$ cat src/rtl/mac_seq.sv
// Vector dot-product sequencer.
// Feeds operand pairs to an external multiply-accumulator, then scales
// and saturates the final sum to a signed 8-bit result.
module mac_seq #(
   parameter int LEN_W = 8,
   parameter int SHIFT = 7
) (
   input  logic                    clk,
   input  logic                    rst_n,
   input  logic                    strt,
   input  logic [LEN_W-1:0]        len,
   input  logic signed [7:0]       a_in,
   input  logic signed [7:0]       b_in,
   input  logic                    in_vld,
   output logic                    in_rdy,
   output logic signed [7:0]       mac_a,
   output logic signed [7:0]       mac_b,
   output logic                    mac_clr_n,
   input  logic signed [25:0]      mac_acc,
   output logic signed [7:0]       rslt,
   output logic                    done,
   output logic                    busy
);

   typedef enum logic [1:0] {
      S_IDLE  = 2'd0,
      S_ACCUM = 2'd1,
      S_RSLT  = 2'd2
   } state_t;

   localparam logic [LEN_W-1:0]  LEN_ONE = LEN_W'(1);
   localparam logic signed [25:0] SAT_MAX = 26'sd127;
   localparam logic signed [25:0] SAT_MIN = -26'sd128;

   state_t                  r_state;
   state_t                  w_state_next;
   logic [LEN_W-1:0]        r_len;
   logic [LEN_W-1:0]        w_len_next;
   logic [LEN_W-1:0]        r_cnt;
   logic [LEN_W-1:0]        w_cnt_next;
   logic signed [7:0]       r_rslt;
   logic                    r_done;
   logic signed [25:0]      w_shifted;
   logic signed [7:0]       w_sat;

   // Scale the final sum (arithmetic shift floors toward -inf) and clamp to 8 bits.
   always_comb begin
      w_shifted = mac_acc >>> SHIFT;
      if (w_shifted > SAT_MAX) begin
         w_sat = 8'sd127;
      end else if (w_shifted < SAT_MIN) begin
         w_sat = -8'sd128;
      end else begin
         w_sat = w_shifted[7:0];
      end
   end

   // Next-state logic and all sequencer outputs; stalls in ACCUM feed zeros.
   always_comb begin
      w_state_next = r_state;
      w_len_next   = r_len;
      w_cnt_next   = r_cnt;
      in_rdy       = 1'b0;
      mac_clr_n    = 1'b0;
      mac_a        = 8'sd0;
      mac_b        = 8'sd0;
      busy         = 1'b1;
      case (r_state)
         S_IDLE: begin
            busy = 1'b0;
            if (strt) begin
               if (len != '0) begin
                  w_len_next   = len;
                  w_cnt_next   = '0;
                  w_state_next = S_ACCUM;
               end else begin
                  w_state_next = S_RSLT;
               end
            end
         end
         S_ACCUM: begin
            mac_clr_n = 1'b1;
            in_rdy    = 1'b1;
            if (in_vld) begin
               mac_a      = a_in;
               mac_b      = b_in;
               w_cnt_next = r_cnt + LEN_ONE;
               if (r_cnt == r_len - LEN_ONE) begin
                  w_state_next = S_RSLT;
               end
            end
         end
         S_RSLT: begin
            mac_clr_n    = 1'b1;
            w_state_next = S_IDLE;
         end
         default: begin
            w_state_next = S_IDLE;
         end
      endcase
   end

   // State, captured length and pair counter registers.
   always_ff @(posedge clk or negedge rst_n) begin
      if (!rst_n) begin
         r_state <= S_IDLE;
         r_len   <= '0;
         r_cnt   <= '0;
      end else begin
         r_state <= w_state_next;
         r_len   <= w_len_next;
         r_cnt   <= w_cnt_next;
      end
   end

   // Register the result when leaving RSLT; done pulses for that one cycle.
   always_ff @(posedge clk or negedge rst_n) begin
      if (!rst_n) begin
         r_rslt <= 8'sd0;
         r_done <= 1'b0;
      end else begin
         r_done <= (r_state == S_RSLT);
         if (r_state == S_RSLT) begin
            r_rslt <= w_sat;
         end
      end
   end

   assign rslt = r_rslt;
   assign done = r_done;

endmodule

$ cat config.mk
export PLATFORM = asap7
export DESIGN_NAME = mac_seq
export DESIGN_NICKNAME = d
export VERILOG_FILES = /design/src/rtl/mac_seq.sv
export SDC_FILE = /design/constraint.sdc
export NUM_CORES = 1
export LEC_CHECK = 0
export BUFFER_PORTS_ARGS = -buffer_cell BUFx2_ASAP7_75t_R
export CELL_PAD_IN_SITES_DETAIL_PLACEMENT = 1
export CELL_PAD_IN_SITES_GLOBAL_PLACEMENT = 2
export CORE_MARGIN = 1
export CORE_UTILIZATION = 33
export CORNER = BC
export DETAILED_ROUTE_END_ITERATION = 10
export PLACE_DENSITY = 0.94
export SYNTH_ARGS = -nofsm -noshare
export SYNTH_HDL_FRONTEND = slang
export SYNTH_SLANG_ARGS = --single-unit
$ cat constraint.sdc
# times in ps, capacitances in fF
create_clock -name clk -period 290 [get_ports clk]
set_clock_uncertainty 10 [all_clocks]
set_input_delay 43.5 -clock clk [delete_from_list [all_inputs] [get_ports clk]]
set_output_delay 43.5 -clock clk [all_outputs]
set_load 1 [all_outputs]
Word level (Yosys, flattened, before mapping)
Cells that the tools add are included.

Muxes and demuxes: 18. Reductions and logical operators: 7. Add/subtract/negate cells: 2. Equality and inequality tests: 7. Magnitude comparators: 2.

Operators by type and width (count): 8-bit 2-to-1 mux (9); 19-bit by 8-bit > comparator with 1-bit output (second input constant) (1); 19-bit by 8-bit less-than comparator with 1-bit output (second input constant) (1); 8-bit one-hot mux with 2 select lines (1); 8-bit by 1-bit adder with 8-bit output (second input constant) (1); 8-bit == test (1); 2-bit 2-to-1 mux (4); 2-bit != test (second input constant) (4); 8-bit nonzero test (1); 8-bit by 1-bit subtractor with 8-bit output (second input constant) (1); 3-bit AND reduction (2); 2-bit one-hot mux with 2 select lines (1); 4-bit AND reduction (1); 1-bit 2-to-1 mux (3); 2-bit by 1-bit == test with 1-bit output (second input constant) (1); 2-bit == test (second input constant) (1); 2-bit logical NOT (1); 2-bit nonzero test (1); 2-bit OR reduction (1).

Flip-flop bits (word level): 27. Input bits: 54. Word-level logic and storage cells: 41. Output and inout bits: 28.

Depth between registers and ports, before layout
Gate-level depths: netlist of run 1.

Depth after elaboration: 5. Depth in mapped cells: 6. Mapped depth without buffers: 6.

Least setup slack after synthesis of run 1
OpenSTA, ideal clock, no wires.

Path kind: register -> output. From: reg r_state[0]. To: out mac_clr_n. Arrival: 162.1 ps. Cell stages (with the launch flop): 6. Slack: 74.4 ps. Buffers on the path: 1. Cell sequence: DFFASRHQNx1 -> INVx1 -> NAND2x1 -> INVx1 -> BUFx2 -> OR2x2.

Longest elaborated chain between the ends: 3. Elaborated cells on any way between the ends: 4. Classes of those cells: eq/ne (2); mux (1); reduce/logical (1).

Ends and longest elaborated chain: start: declaration (RTL line 35) `state_t r_state;`; start signal: assignment (RTL line 110) `r_state <= w_state_next;`; 2-bit == test / 2-bit by 1-bit == test with 1-bit output (equally long branches) (RTL line 68) `case (r_state)`; 2-bit OR reduction (no source line) (*); 1-bit 2-to-1 mux (*) (RTL line 68); end: declaration (RTL line 18) `output logic mac_clr_n,`.

Every way passes the cells marked *; elsewhere a longest branch is shown, timed or not.

Final worst setup path of run 1
From: reg r_state[0]. To: out mac_b[6].

Longest elaborated chain between the ends: 2.

Ends and longest elaborated chain: 2-bit by 1-bit == test with 1-bit output (RTL line 68); 8-bit 2-to-1 mux (RTL line 68); end: declaration (RTL line 17) `output logic signed [7:0] mac_b,`.

Every way passes these cells.

==> results.py, run 1 <==
metrics = {
    "timing": {
        "rsz_0062_raised_after_global_routing": "false",
        "period_share_pct": 91.3,
        "drv_slew": 0,
        "fmax_mhz": 3780,
        "setup_tns_ps": 0,
        "tightest_slew_ps": 90.9,
        "final.hold.worst_slack_ps": -0.000458,
        "layout_min_cycle_time_ps": 265,
        "relSlewSlack_pct": 71.6,
        "worst_slack_ps": 25.2,
        "setup_violations": 0,
        "final_report_hold_violation_count": 0,
    },
    "clocking": {
        "cts_root_buffer": "BUFx2_ASAP7_75t_R",
        "cts-root-to-sink-buffers": 2,
        "post-cts-setup-buffer-count": 0,
        "clock_transition_at_path_regs_ps": 38,
        "count_of_hold_buffers_inserted_by_post_cts_repair": 0,
        "tritoncts_clock_tree": "done",
        "worst_skew_pair.late_latency_ps": 40,
        "cts_htree_levels": 1,
        "clock_net_sink_count": 27,
        "cts_buffers": 3,
    },
    "worst_setup_path": {
        "critical_path_arrival_ps": 211,
        "critPathKind": "reg -> out",
        "r2r-start": "r_state[1]$_DFFE_PN0P_",
        "crit_path_start": "r_state[0]$_DFFE_PN0P_",
        "critPathCaptureType": "primary output",
        "critPathLaunchType": "flip-flop",
        "worstPathRequired_ps": 237,
        "worst-path-max-fanout": 19,
    },
    "drt": {
        "finalWirelength_um": 588,
        "route.detailed.vias_per_inst": 6.03,
        "drcViolationCount": 0,
        "m3_length_um": 260,
        "routed-wl-m4_um": 87,
        "dr.first_iter.drc_count": 37,
        "vias": 2093,
        "route.detailed.wl_per_inst_um": 1.69,
        "detail_route.first_pass.iterations": 2,
        "wl_m2_um": 212,
        "ant_nets": 0,
    },
    "place": {
        "io_buffer_count": 74,
        "place_ws_ps": 53.9,
        "place_congestion": 0.547,
        "dpl_cell_area_um2": 34.0,
        "detailed_place_hpwl_um": 490,
    },
    "global_routing": {
        "global_route.peak_usage_layer": "M2",
        "grt_use_m4_pct": 4.59,
        "grt-ovfl-total": 0,
        "maximum_number_of_pins_on_one_net_before_global_route_repair": 28,
        "gr-usage-all-layers_pct": 6.14,
        "grt.m3_usage_pct": 11.3,
        "global_route.usage.m2_pct": 12.1,
        "grt_pass1_vias": 2154,
        "wire_length_of_the_first_global_routing_pass_um": 972,
    },
    "final_layout": {
        "fin_nets": 338,
        "multi_input_gate_area_in_the_final_layout_um2": 14.2,
        "ratio_of_cells_with_drive_above_1_in_the_final_layout_pct": 42.0,
        "regArea_um2": 10.2,
        "area_of_all_placed_cells_without_fillers_um2": 34.3,
        "diodes": 0,
        "fin_util_pct": 44.6,
        "num-fill-cells": 535,
        "area_delta_synth_final_pct": 29.9,
    },
    "status": {
        "violations": "negative hold slack",
        "run_status": "complete, but fails checks",
    },
    "synthesis": {
        "yosys_warnings": 1,
        "syn_inst": 188,
        "synthDominantAreaCellType": "DFFASRHQNx1_ASAP7_75t_R",
        "ys_seq_area_share_pct": 38.8,
        "synthesis.area_per_instance_um2": 0.140,
        "prevailing_post_synth_register_cell": "DFFASRHQNx1_ASAP7_75t_R",
        "netlist-cell-type-count": 34,
        "synth_area_leaders": "DFFASRHQNx1_ASAP7_75t_R, AND3x1_ASAP7_75t_R, NOR2x1_ASAP7_75t_R",
        "synth.top_cell.area_share_pct": 38.8,
        "synth_seq_cells": 27,
        "netlist_area_um2": 26.4,
        "asyncSetResetFlopFracSynth_pct": 100,
    },
    "job": {
        "maxCapViolCount": 0,
    },
    "floorplanning": {
        "ioPinCount": 82,
        "design.core.area_um2": 77.0,
        "die_height_um": 10.9,
        "core.rowCount": 32,
        "initial_core_util_pct": 34.3,
        "chipWidth_um": 10.9,
        "design.die.area_um2": 120,
    },
    "hold_path": {
        "hold_class": "in -> async",
    },
    "pwr": {
        "p_total_uw": 825,
        "ir_worst_vdd_uv": 4870,
        "power_per_cell_area_nw_per_um2": 24000,
        "leakage_nw": 19.2,
    },
}
-- sequential cells by signal, summed over array words and instances (netlist names) --
name and count:
r_state 2, done 1, r_cnt 8, r_len 8, rslt 8
-- cell usage in the layout, fill, tap and decap left out, types with 2 or more instances in the layout --
cell type,instances
NAND2x1_ASAP7_75t_R,9
OAI21x1_ASAP7_75t_R,3
OR4x1_ASAP7_75t_R,6
OA211x2_ASAP7_75t_R,3
BUFx2_ASAP7_75t_R,77
AND2x2_ASAP7_75t_R,7
AO21x1_ASAP7_75t_R,6
OA21x2_ASAP7_75t_R,9
NOR3x1_ASAP7_75t_R,3
OR5x1_ASAP7_75t_R,3
TIEHIx1_ASAP7_75t_R,27
INVx1_ASAP7_75t_R,21
DFFASRHQNx1_ASAP7_75t_R,27
AOI21x1_ASAP7_75t_R,4
AO31x2_ASAP7_75t_R,2
AND4x1_ASAP7_75t_R,4
XNOR2x2_ASAP7_75t_R,5
OR3x1_ASAP7_75t_R,2
OAI22x1_ASAP7_75t_R,7
XOR2x2_ASAP7_75t_R,5
AND5x1_ASAP7_75t_R,3
AND3x1_ASAP7_75t_R,25
NOR2x1_ASAP7_75t_R,13
-- through the flow --
step / hold slack [ps] / std cells
2_1_floorplan: 16.6 / 214
3_3_place_gp: 28.5 / 343
3_5_place_dp: 28.6 / 343
4_1_cts: 1.80 / 347
5_1_grt: 0.0137 / 347
6_report: -0.000458 / 347
-- path summary, 6_finish.rpt --
kind / to / slack [ps] / cells past startpoint
max: mac_b[6] / 25 / 5
min: r_len[1]$_DFFE_PN0P_ / -0.0005 / 1
max reg2reg: r_len[3]$_DFFE_PN0P_ / 69 / 5
min reg2reg: rslt[2]$_DFFE_PN0P_ / 29 / 1
max in group asynchronous: rslt[4]$_DFFE_PN0P_ / 247 / 1
min in group clk: rslt[6]$_DFFE_PN0P_ / 2 / 3
-- routing by layer --
layer	part of all wire, %	up-vias
M4	15	27
M6	0	0
M2	36	1118
M7	0	-
M5	4.6	0
M3	44	131
M1	-	817
-- synthesized netlist by cell type (4+ instances only) --
cell type	instances
OAI22x1_ASAP7_75t_R	7
AND3x1_ASAP7_75t_R	25
AOI21x1_ASAP7_75t_R	4
XNOR2x2_ASAP7_75t_R	5
XOR2x2_ASAP7_75t_R	5
AND2x2_ASAP7_75t_R	7
AO21x1_ASAP7_75t_R	6
INVx1_ASAP7_75t_R	22
AND4x1_ASAP7_75t_R	4
DFFASRHQNx1_ASAP7_75t_R	27
NOR2x1_ASAP7_75t_R	13
BUFx2_ASAP7_75t_R	5
OR4x1_ASAP7_75t_R	6
NAND2x1_ASAP7_75t_R	9
OA21x2_ASAP7_75t_R	9
-- layout make-up --
cell class | instances | area share, %
Sequential cell | 27 | 29.8
Multi-Input combinational cell | 128 | 41.4
Clock inverter | 1 | 0.297
Tie cell | 27 | 3.44
Timing Repair Buffer | 75 | 16.1
Inverter | 22 | 2.85
Clock buffer | 3 | 0.637
Tap cell | 64 | 5.44
-- where the power goes --
| group | internal, mW | switching, mW | total (mW) |
|---|---|---|---|
| combinational | 0.259 | 0.182 | 0.441 |
| clock | 0.0176 | 0.0460 | 0.0636 |
| sequential | 0.231 | 0.0894 | 0.320 |
| total | 0.507 | 0.318 | 0.825 |
-- logic make-up after synthesis --
family	count (synthesis)	synth area share, %
AOI/OAI and AO/OA	36	16.7
other	1	0.166
xor gates and xnor gates	11	6.74
buffers and inverters	32	7.34
and+or+nand+nor	81	30.3
DFF	27	38.8
-- repair_timing --
action,CTS,global route
endpoints found under the hold margin,0,0
setup endpoints to repair,0,17
resized for setup,0,1
-- critical path: stages (launching register included) --
cell	delay, ps
DFFASRHQNx1_ASAP7_75t_R	59
INVx1_ASAP7_75t_R	20
NAND2x1_ASAP7_75t_R	24
INVx2_ASAP7_75t_R	28
AND3x1_ASAP7_75t_R	21
BUFx2_ASAP7_75t_R	14
No activity file was read; power rests on OpenSTA's default activity.
==> run 2, diff against run 1 <==
--- a/config.mk
+++ b/config.mk
@@ -11,8 +11,10 @@
 export CORE_MARGIN = 1
 export CORE_UTILIZATION = 33
 export CORNER = BC
+export CTS_CLUSTER_DIAMETER = 5
 export DETAILED_ROUTE_END_ITERATION = 10
 export PLACE_DENSITY = 0.94
+export RECOVER_POWER = 100
 export SYNTH_ARGS = -nofsm -noshare
 export SYNTH_HDL_FRONTEND = slang
 export SYNTH_SLANG_ARGS = --single-unit
==> results.py, run 2 (synthesis gave the netlist of run 1 again) <==
metrics = {
    "clocking": {
        "cts-root-to-sink-buffers": 2,
        "count_of_hold_buffers_inserted_by_post_cts_repair": 0,
        "tritoncts_clock_tree": "done",
        "clock_net_sink_count": 27,
        "worst_skew_pair.late_latency_ps": 40,
        "cts_buffers": 3,
        "cts_htree_levels": 1,
        "cts_root_buffer": "BUFx2_ASAP7_75t_R",
        "clock_transition_at_path_regs_ps": 38,
        "postCtsResizedCells": 0,
        "post-cts-setup-buffer-count": 0,
    },
    "pwr": {
        "power.share.switching_pct": 38.4,
        "ir_worst_vdd_uv": 4820,
        "net_switching_power_of_the_design_uw": 314,
        "power.combinational.fraction_pct": 53.6,
        "power_per_cell_area_nw_per_um2": 24100,
        "clock_power_share_pct": 7.8,
        "leakage_nw": 18.8,
        "seq_power_share_pct": 38.6,
        "cell_internal_pwr_uw": 505,
        "p_total_uw": 820,
    },
    "drt": {
        "ant_nets": 0,
        "detail_route.first_pass.iterations": 2,
        "vias": 2095,
        "route.detailed.vias_per_inst": 6.04,
        "finalWirelength_um": 593,
        "route.detailed.wl_per_inst_um": 1.71,
        "drcViolationCount": 0,
        "dr.first_iter.drc_count": 32,
    },
    "timing": {
        "period_share_pct": 89.3,
        "final_report_hold_violation_count": 1,
        "drv_slew": 0,
        "fmax_mhz": 3860,
        "setup_tns_ps": 0,
        "relSlewSlack_pct": 71.6,
        "rsz_0062_raised_after_global_routing": "false",
        "final.hold.worst_slack_ps": -0.376,
        "layout_min_cycle_time_ps": 259,
        "worst_slack_ps": 31.1,
        "tightest_slew_ps": 90.8,
        "setup_violations": 0,
    },
    "final_layout": {
        "area_delta_synth_final_pct": 28.8,
        "final_cell_mix": "BUFx2_ASAP7_75t_R, DFFASRHQNx1_ASAP7_75t_R, TIEHIx1_ASAP7_75t_R, AND3x1_ASAP7_75t_R, INVx1_ASAP7_75t_R",
        "num-fill-cells": 535,
        "fin_nets": 338,
        "layoutNonFillerInstCount": 347,
        "multi_input_gate_area_in_the_final_layout_um2": 14.0,
        "mostFrequentLayoutCell": "BUFx2_ASAP7_75t_R",
        "ratio_of_cells_with_drive_above_1_in_the_final_layout_pct": 41.3,
        "diodes": 0,
        "regArea_um2": 10.2,
    },
    "worst_setup_path": {
        "worst-path-max-fanout": 19,
        "timing.critical_path.slowest_stage_cell": "DFFASRHQNx1_ASAP7_75t_R",
        "rr_endpoint": "r_len[0]$_DFFE_PN0P_",
        "regToRegSetupSlack_ps": 51,
        "critical-path-max-stage-delay_ps": 56,
        "critical_path_arrival_ps": 205,
        "critPathKind": "reg -> out",
        "reg2regPathDepth": 5,
        "crit_family": "buffers and inverters",
        "critPathLaunchType": "flip-flop",
        "critical_path_buf_inv_count": 3,
        "worstPathRequired_ps": 237,
        "r2r-start": "r_state[1]$_DFFE_PN0P_",
        "timing.critical_path.cells": "INVx1, NAND2x1, INVx2, AND3x1, BUFx2",
        "critPathCaptureType": "primary output",
    },
    "floorplanning": {
        "die_height_um": 10.9,
        "chipWidth_um": 10.9,
        "core.rowCount": 32,
        "initial_core_util_pct": 34.3,
        "design.die.area_um2": 120,
        "design.core.area_um2": 77.0,
        "ioPinCount": 82,
    },
    "global_routing": {
        "gr-usage-all-layers_pct": 6.14,
        "grt_pass1_vias": 2154,
        "wire_length_of_the_first_global_routing_pass_um": 972,
        "maximum_number_of_pins_on_one_net_before_global_route_repair": 28,
        "grt-ovfl-total": 0,
    },
    "place": {
        "dp.cells": 343,
        "place_congestion": 0.547,
        "detailed_place_hpwl_um": 490,
        "place_ws_ps": 53.9,
        "io_buffer_count": 74,
    },
    "job": {
        "maxCapViolCount": 0,
    },
    "status": {
        "violations": "negative hold slack",
        "run_status": "complete, but fails checks",
    },
    "hold_path": {
        "hold_class": "in -> async",
    },
}
-- run 2: cell types whose count changed in the layout (fill, tap and decap cells not counted) --
| cell | before | now |
|---|---|---|
| NAND2x1_ASAP7_75t_R | 9 | 10 |
| AND5x2_ASAP7_75t_R | 1 | 0 |
| NAND2x2_ASAP7_75t_R | 1 | 0 |
| BUFx6f_ASAP7_75t_R | 1 | 0 |
| BUFx2_ASAP7_75t_R | 77 | 78 |
| AND5x1_ASAP7_75t_R | 3 | 4 |
-- run 2: area by class of cell --
| class | instances | share of cell area, % |
|---|---|---|
| Timing Repair Buffer | 75 | 16.1 |
| Tap cell | 64 | 5.49 |
| Clock inverter | 1 | 0.300 |
| Multi-Input combinational cell | 128 | 41.0 |
| Inverter | 22 | 2.87 |
| Clock buffer | 3 | 0.643 |
| Sequential cell | 27 | 30.1 |
| Tie cell | 27 | 3.47 |
-- run 2: worst max-delay path by stage --
stage / start / endpoint / slack [ps] / cells past startpoint
after floorplan: r_state[0]$_DFFE_PN0P_ / mac_clr_n / 74 / 5
after global placement: r_state[0]$_DFFE_PN0P_ / mac_clr_n / 55 / 5
after detailed placement: r_state[0]$_DFFE_PN0P_ / mac_clr_n / 54 / 5
after CTS: r_state[0]$_DFFE_PN0P_ / mac_clr_n / 4 / 5
after global routing: r_state[0]$_DFFE_PN0P_ / mac_a[2] / 20 / 5
final: r_state[0]$_DFFE_PN0P_ / mac_b[6] / 31 / 5
-- run 2: per-stage QoR --
step / cell area (um2) / util (%)
after floorplan: 27.5 / -
after global placement: 34.0 / 44.1
after detailed placement: 34.0 / 44.1
after CTS: 34.3 / 44.5
after global routing: 34.0 / 44.2
final: 34.0 / 44.2
-- run 2: metal layers --
metal / vias up / global-route usage, % / wire length [um]
M7: - / 0 / 0
M6: 0 / 0 / 0
M5: 0 / 2.45 / 27
M4: 26 / 4.59 / 87
M3: 129 / 11.3 / 264
M2: 1123 / 12.1 / 214
M1: 817 / - / -
-- run 2: power by group through the flow --
stage	clock network, mW	logic (mW)	registers [mW]
detailed placement	0	0.443	0.326
CTS	0.0654	0.444	0.321
floorplan	0	0.388	0.296
global route	0.0681	0.461	0.324
finish	0.0640	0.439	0.317
global placement	0	0.437	0.324
==> run 3, diff against run 2 <==
--- a/config.mk
+++ b/config.mk
@@ -9,11 +9,11 @@
 export CELL_PAD_IN_SITES_DETAIL_PLACEMENT = 1
 export CELL_PAD_IN_SITES_GLOBAL_PLACEMENT = 2
 export CORE_MARGIN = 1
-export CORE_UTILIZATION = 33
+export CORE_UTILIZATION = 30
 export CORNER = BC
-export CTS_CLUSTER_DIAMETER = 5
 export DETAILED_ROUTE_END_ITERATION = 10
-export PLACE_DENSITY = 0.94
+export MAX_ROUTING_LAYER = M5
+export PLACE_DENSITY = 0.87
 export RECOVER_POWER = 100
 export SYNTH_ARGS = -nofsm -noshare
 export SYNTH_HDL_FRONTEND = slang
==> results.py, run 3 (synthesis gave the netlist of run 1 again) <==
metrics = {
    "timing": {
        "rsz_0062_raised_after_global_routing": "false",
        "layout_min_cycle_time_ps": 255,
        "tightest_slew_ps": 92.7,
        "setup_violations": 0,
        "period_share_pct": 88.0,
        "relSlewSlack_pct": 71.0,
        "drv_slew": 0,
        "setup_tns_ps": 0,
        "fmax_mhz": 3920,
        "final_report_hold_violation_count": 0,
        "worst_slack_ps": 34.7,
    },
    "worst_setup_path": {
        "timing.critical_path.slowest_stage_cell": "DFFASRHQNx1_ASAP7_75t_R",
        "worstPathRequired_ps": 237,
        "critical_path_buf_inv_count": 3,
        "critPathCaptureType": "primary output",
        "crit_family": "buffers and inverters",
        "critPathLaunchType": "flip-flop",
        "timing.critical_path.cells": "INVx1, NAND2x1, INVx2, OR2x2, BUFx2",
        "worst-path-max-fanout": 19,
        "critical_path_arrival_ps": 202,
        "critPathKind": "reg -> out",
        "critical-path-max-stage-delay_ps": 55,
    },
    "drt": {
        "route.detailed.vias_per_inst": 5.96,
        "route.detailed.wl_per_inst_um": 1.68,
        "vias": 2098,
        "ant_nets": 0,
        "finalWirelength_um": 590,
        "detail_route.first_pass.iterations": 2,
        "dr.first_iter.drc_count": 69,
        "drcViolationCount": 0,
    },
    "global_routing": {
        "grt-ovfl-total": 0,
        "maximum_number_of_pins_on_one_net_before_global_route_repair": 28,
        "wire_length_of_the_first_global_routing_pass_um": 964,
        "gr-usage-all-layers_pct": 7.62,
        "grt_pass1_vias": 2173,
    },
    "clocking": {
        "cts_htree_levels": 1,
        "cts_buffers": 3,
        "tritoncts_clock_tree": "done",
        "clock_transition_at_path_regs_ps": 34,
        "clock_net_sink_count": 27,
        "post-cts-setup-buffer-count": 0,
        "cts-root-to-sink-buffers": 2,
        "cts_root_buffer": "BUFx2_ASAP7_75t_R",
        "worst_skew_pair.late_latency_ps": 39,
    },
    "pwr": {
        "leakage_nw": 19.0,
        "power_per_cell_area_nw_per_um2": 24300,
        "ir_worst_vdd_uv": 5490,
    },
    "final_layout": {
        "area_delta_synth_final_pct": 30.0,
        "diodes": 0,
        "num-fill-cells": 564,
        "ratio_of_cells_with_drive_above_1_in_the_final_layout_pct": 41.5,
        "area_of_all_placed_cells_without_fillers_um2": 34.3,
        "mostFrequentLayoutCell": "BUFx2_ASAP7_75t_R",
        "fin_util_pct": 40.0,
        "fin_nets": 339,
        "final_cell_mix": "BUFx2_ASAP7_75t_R, DFFASRHQNx1_ASAP7_75t_R, TIEHIx1_ASAP7_75t_R, AND3x1_ASAP7_75t_R, INVx1_ASAP7_75t_R",
    },
    "floorplanning": {
        "design.core.area_um2": 85.8,
        "ioPinCount": 82,
        "core.rowCount": 34,
        "initial_core_util_pct": 30.8,
        "die_height_um": 11.4,
        "chipWidth_um": 11.4,
        "design.die.area_um2": 130,
    },
    "place": {
        "io_buffer_count": 74,
        "dpl_cell_area_um2": 34.1,
        "place_congestion": 0.581,
        "detailed_place_hpwl_um": 483,
        "place_ws_ps": 54.4,
    },
    "job": {
        "maxCapViolCount": 0,
    },
    "hold_path": {
        "hold_class": "in -> reg",
    },
    "status": {
        "run_status": "finished clean",
    },
}
## run 3: cell count changes in the layout (fill, tap and decap cells not counted)
cell                delta
BUFx2_ASAP7_75t_R      +1
INVx5_ASAP7_75t_R      -1
BUFx12_ASAP7_75t_R     +1
## run 3: cell type report
cell class,count,area [um2],area share [%]
timing repair buffer,76,5.54,16.1
inverter,22,0.977,2.85
tap,68,1.98,5.78
multi-input combinational,128,14.0,40.7
sequential,27,10.2,29.8
clock buffer,4,0.452,1.32
tie,27,1.18,3.44
## run 3: what timing repair did
action,in CTS,in global routing
resized for setup,0,1
endpoints found under the hold margin,0,1
endpoints found under the setup margin,0,17
hold buffers,0,1
## run 3: per-layer routing
| layer | vias up | wire length, um | global-route usage, % |
|---|---|---|---|
| M7 | - | 0 | - |
| M6 | 0 | 0 | - |
| M5 | 0 | 25 | 2.02 |
| M4 | 27 | 91 | 4.06 |
| M3 | 133 | 243 | 10.3 |
| M2 | 1119 | 229 | 12.6 |
| M1 | 819 | - | - |
## run 3: worst paths after layout
check,from,end,slack [ps],cells past startpoint
min in group asynchronous,rst_n,r_len[2]$_DFFE_PN0P_,12,2
hold / removal,mac_acc[9],rslt[2]$_DFFE_PN0P_,5,3
hold reg to reg,rslt[5]$_DFFE_PN0P_,rslt[5]$_DFFE_PN0P_,29,1
setup / recovery,r_state[0]$_DFFE_PN0P_,mac_clr_n,35,5
max in group asynchronous,rst_n,rslt[4]$_DFFE_PN0P_,232,2
setup reg to reg,r_state[1]$_DFFE_PN0P_,r_len[0]$_DFFE_PN0P_,54,5
## run 3: metrics by stage
step	hold WS, ps	instances	power [mW]
after floorplan	16.6	214	0.683
after global placement	28.6	347	0.762
after detailed placement	28.8	347	0.767
after CTS	2.72	351	0.846
after global routing	1.40	352	0.871
final	4.75	352	0.835
## run 3: report_power, final
part | switching (mW) | leakage (nW) | internal, mW
Clock | 0.0437 | 0.359 | 0.0378
Combinational | 0.180 | 15.4 | 0.257
Sequential | 0.0860 | 3.25 | 0.231
Total | 0.310 | 19.0 | 0.526
## run 3: tightest hold or removal path, delay by kind of cell
family	cells	cell delay, ps
AO/OA/AOI/OAI	1	6
buffers and inverters	1	11
AND/OR/NAND/NOR	1	8
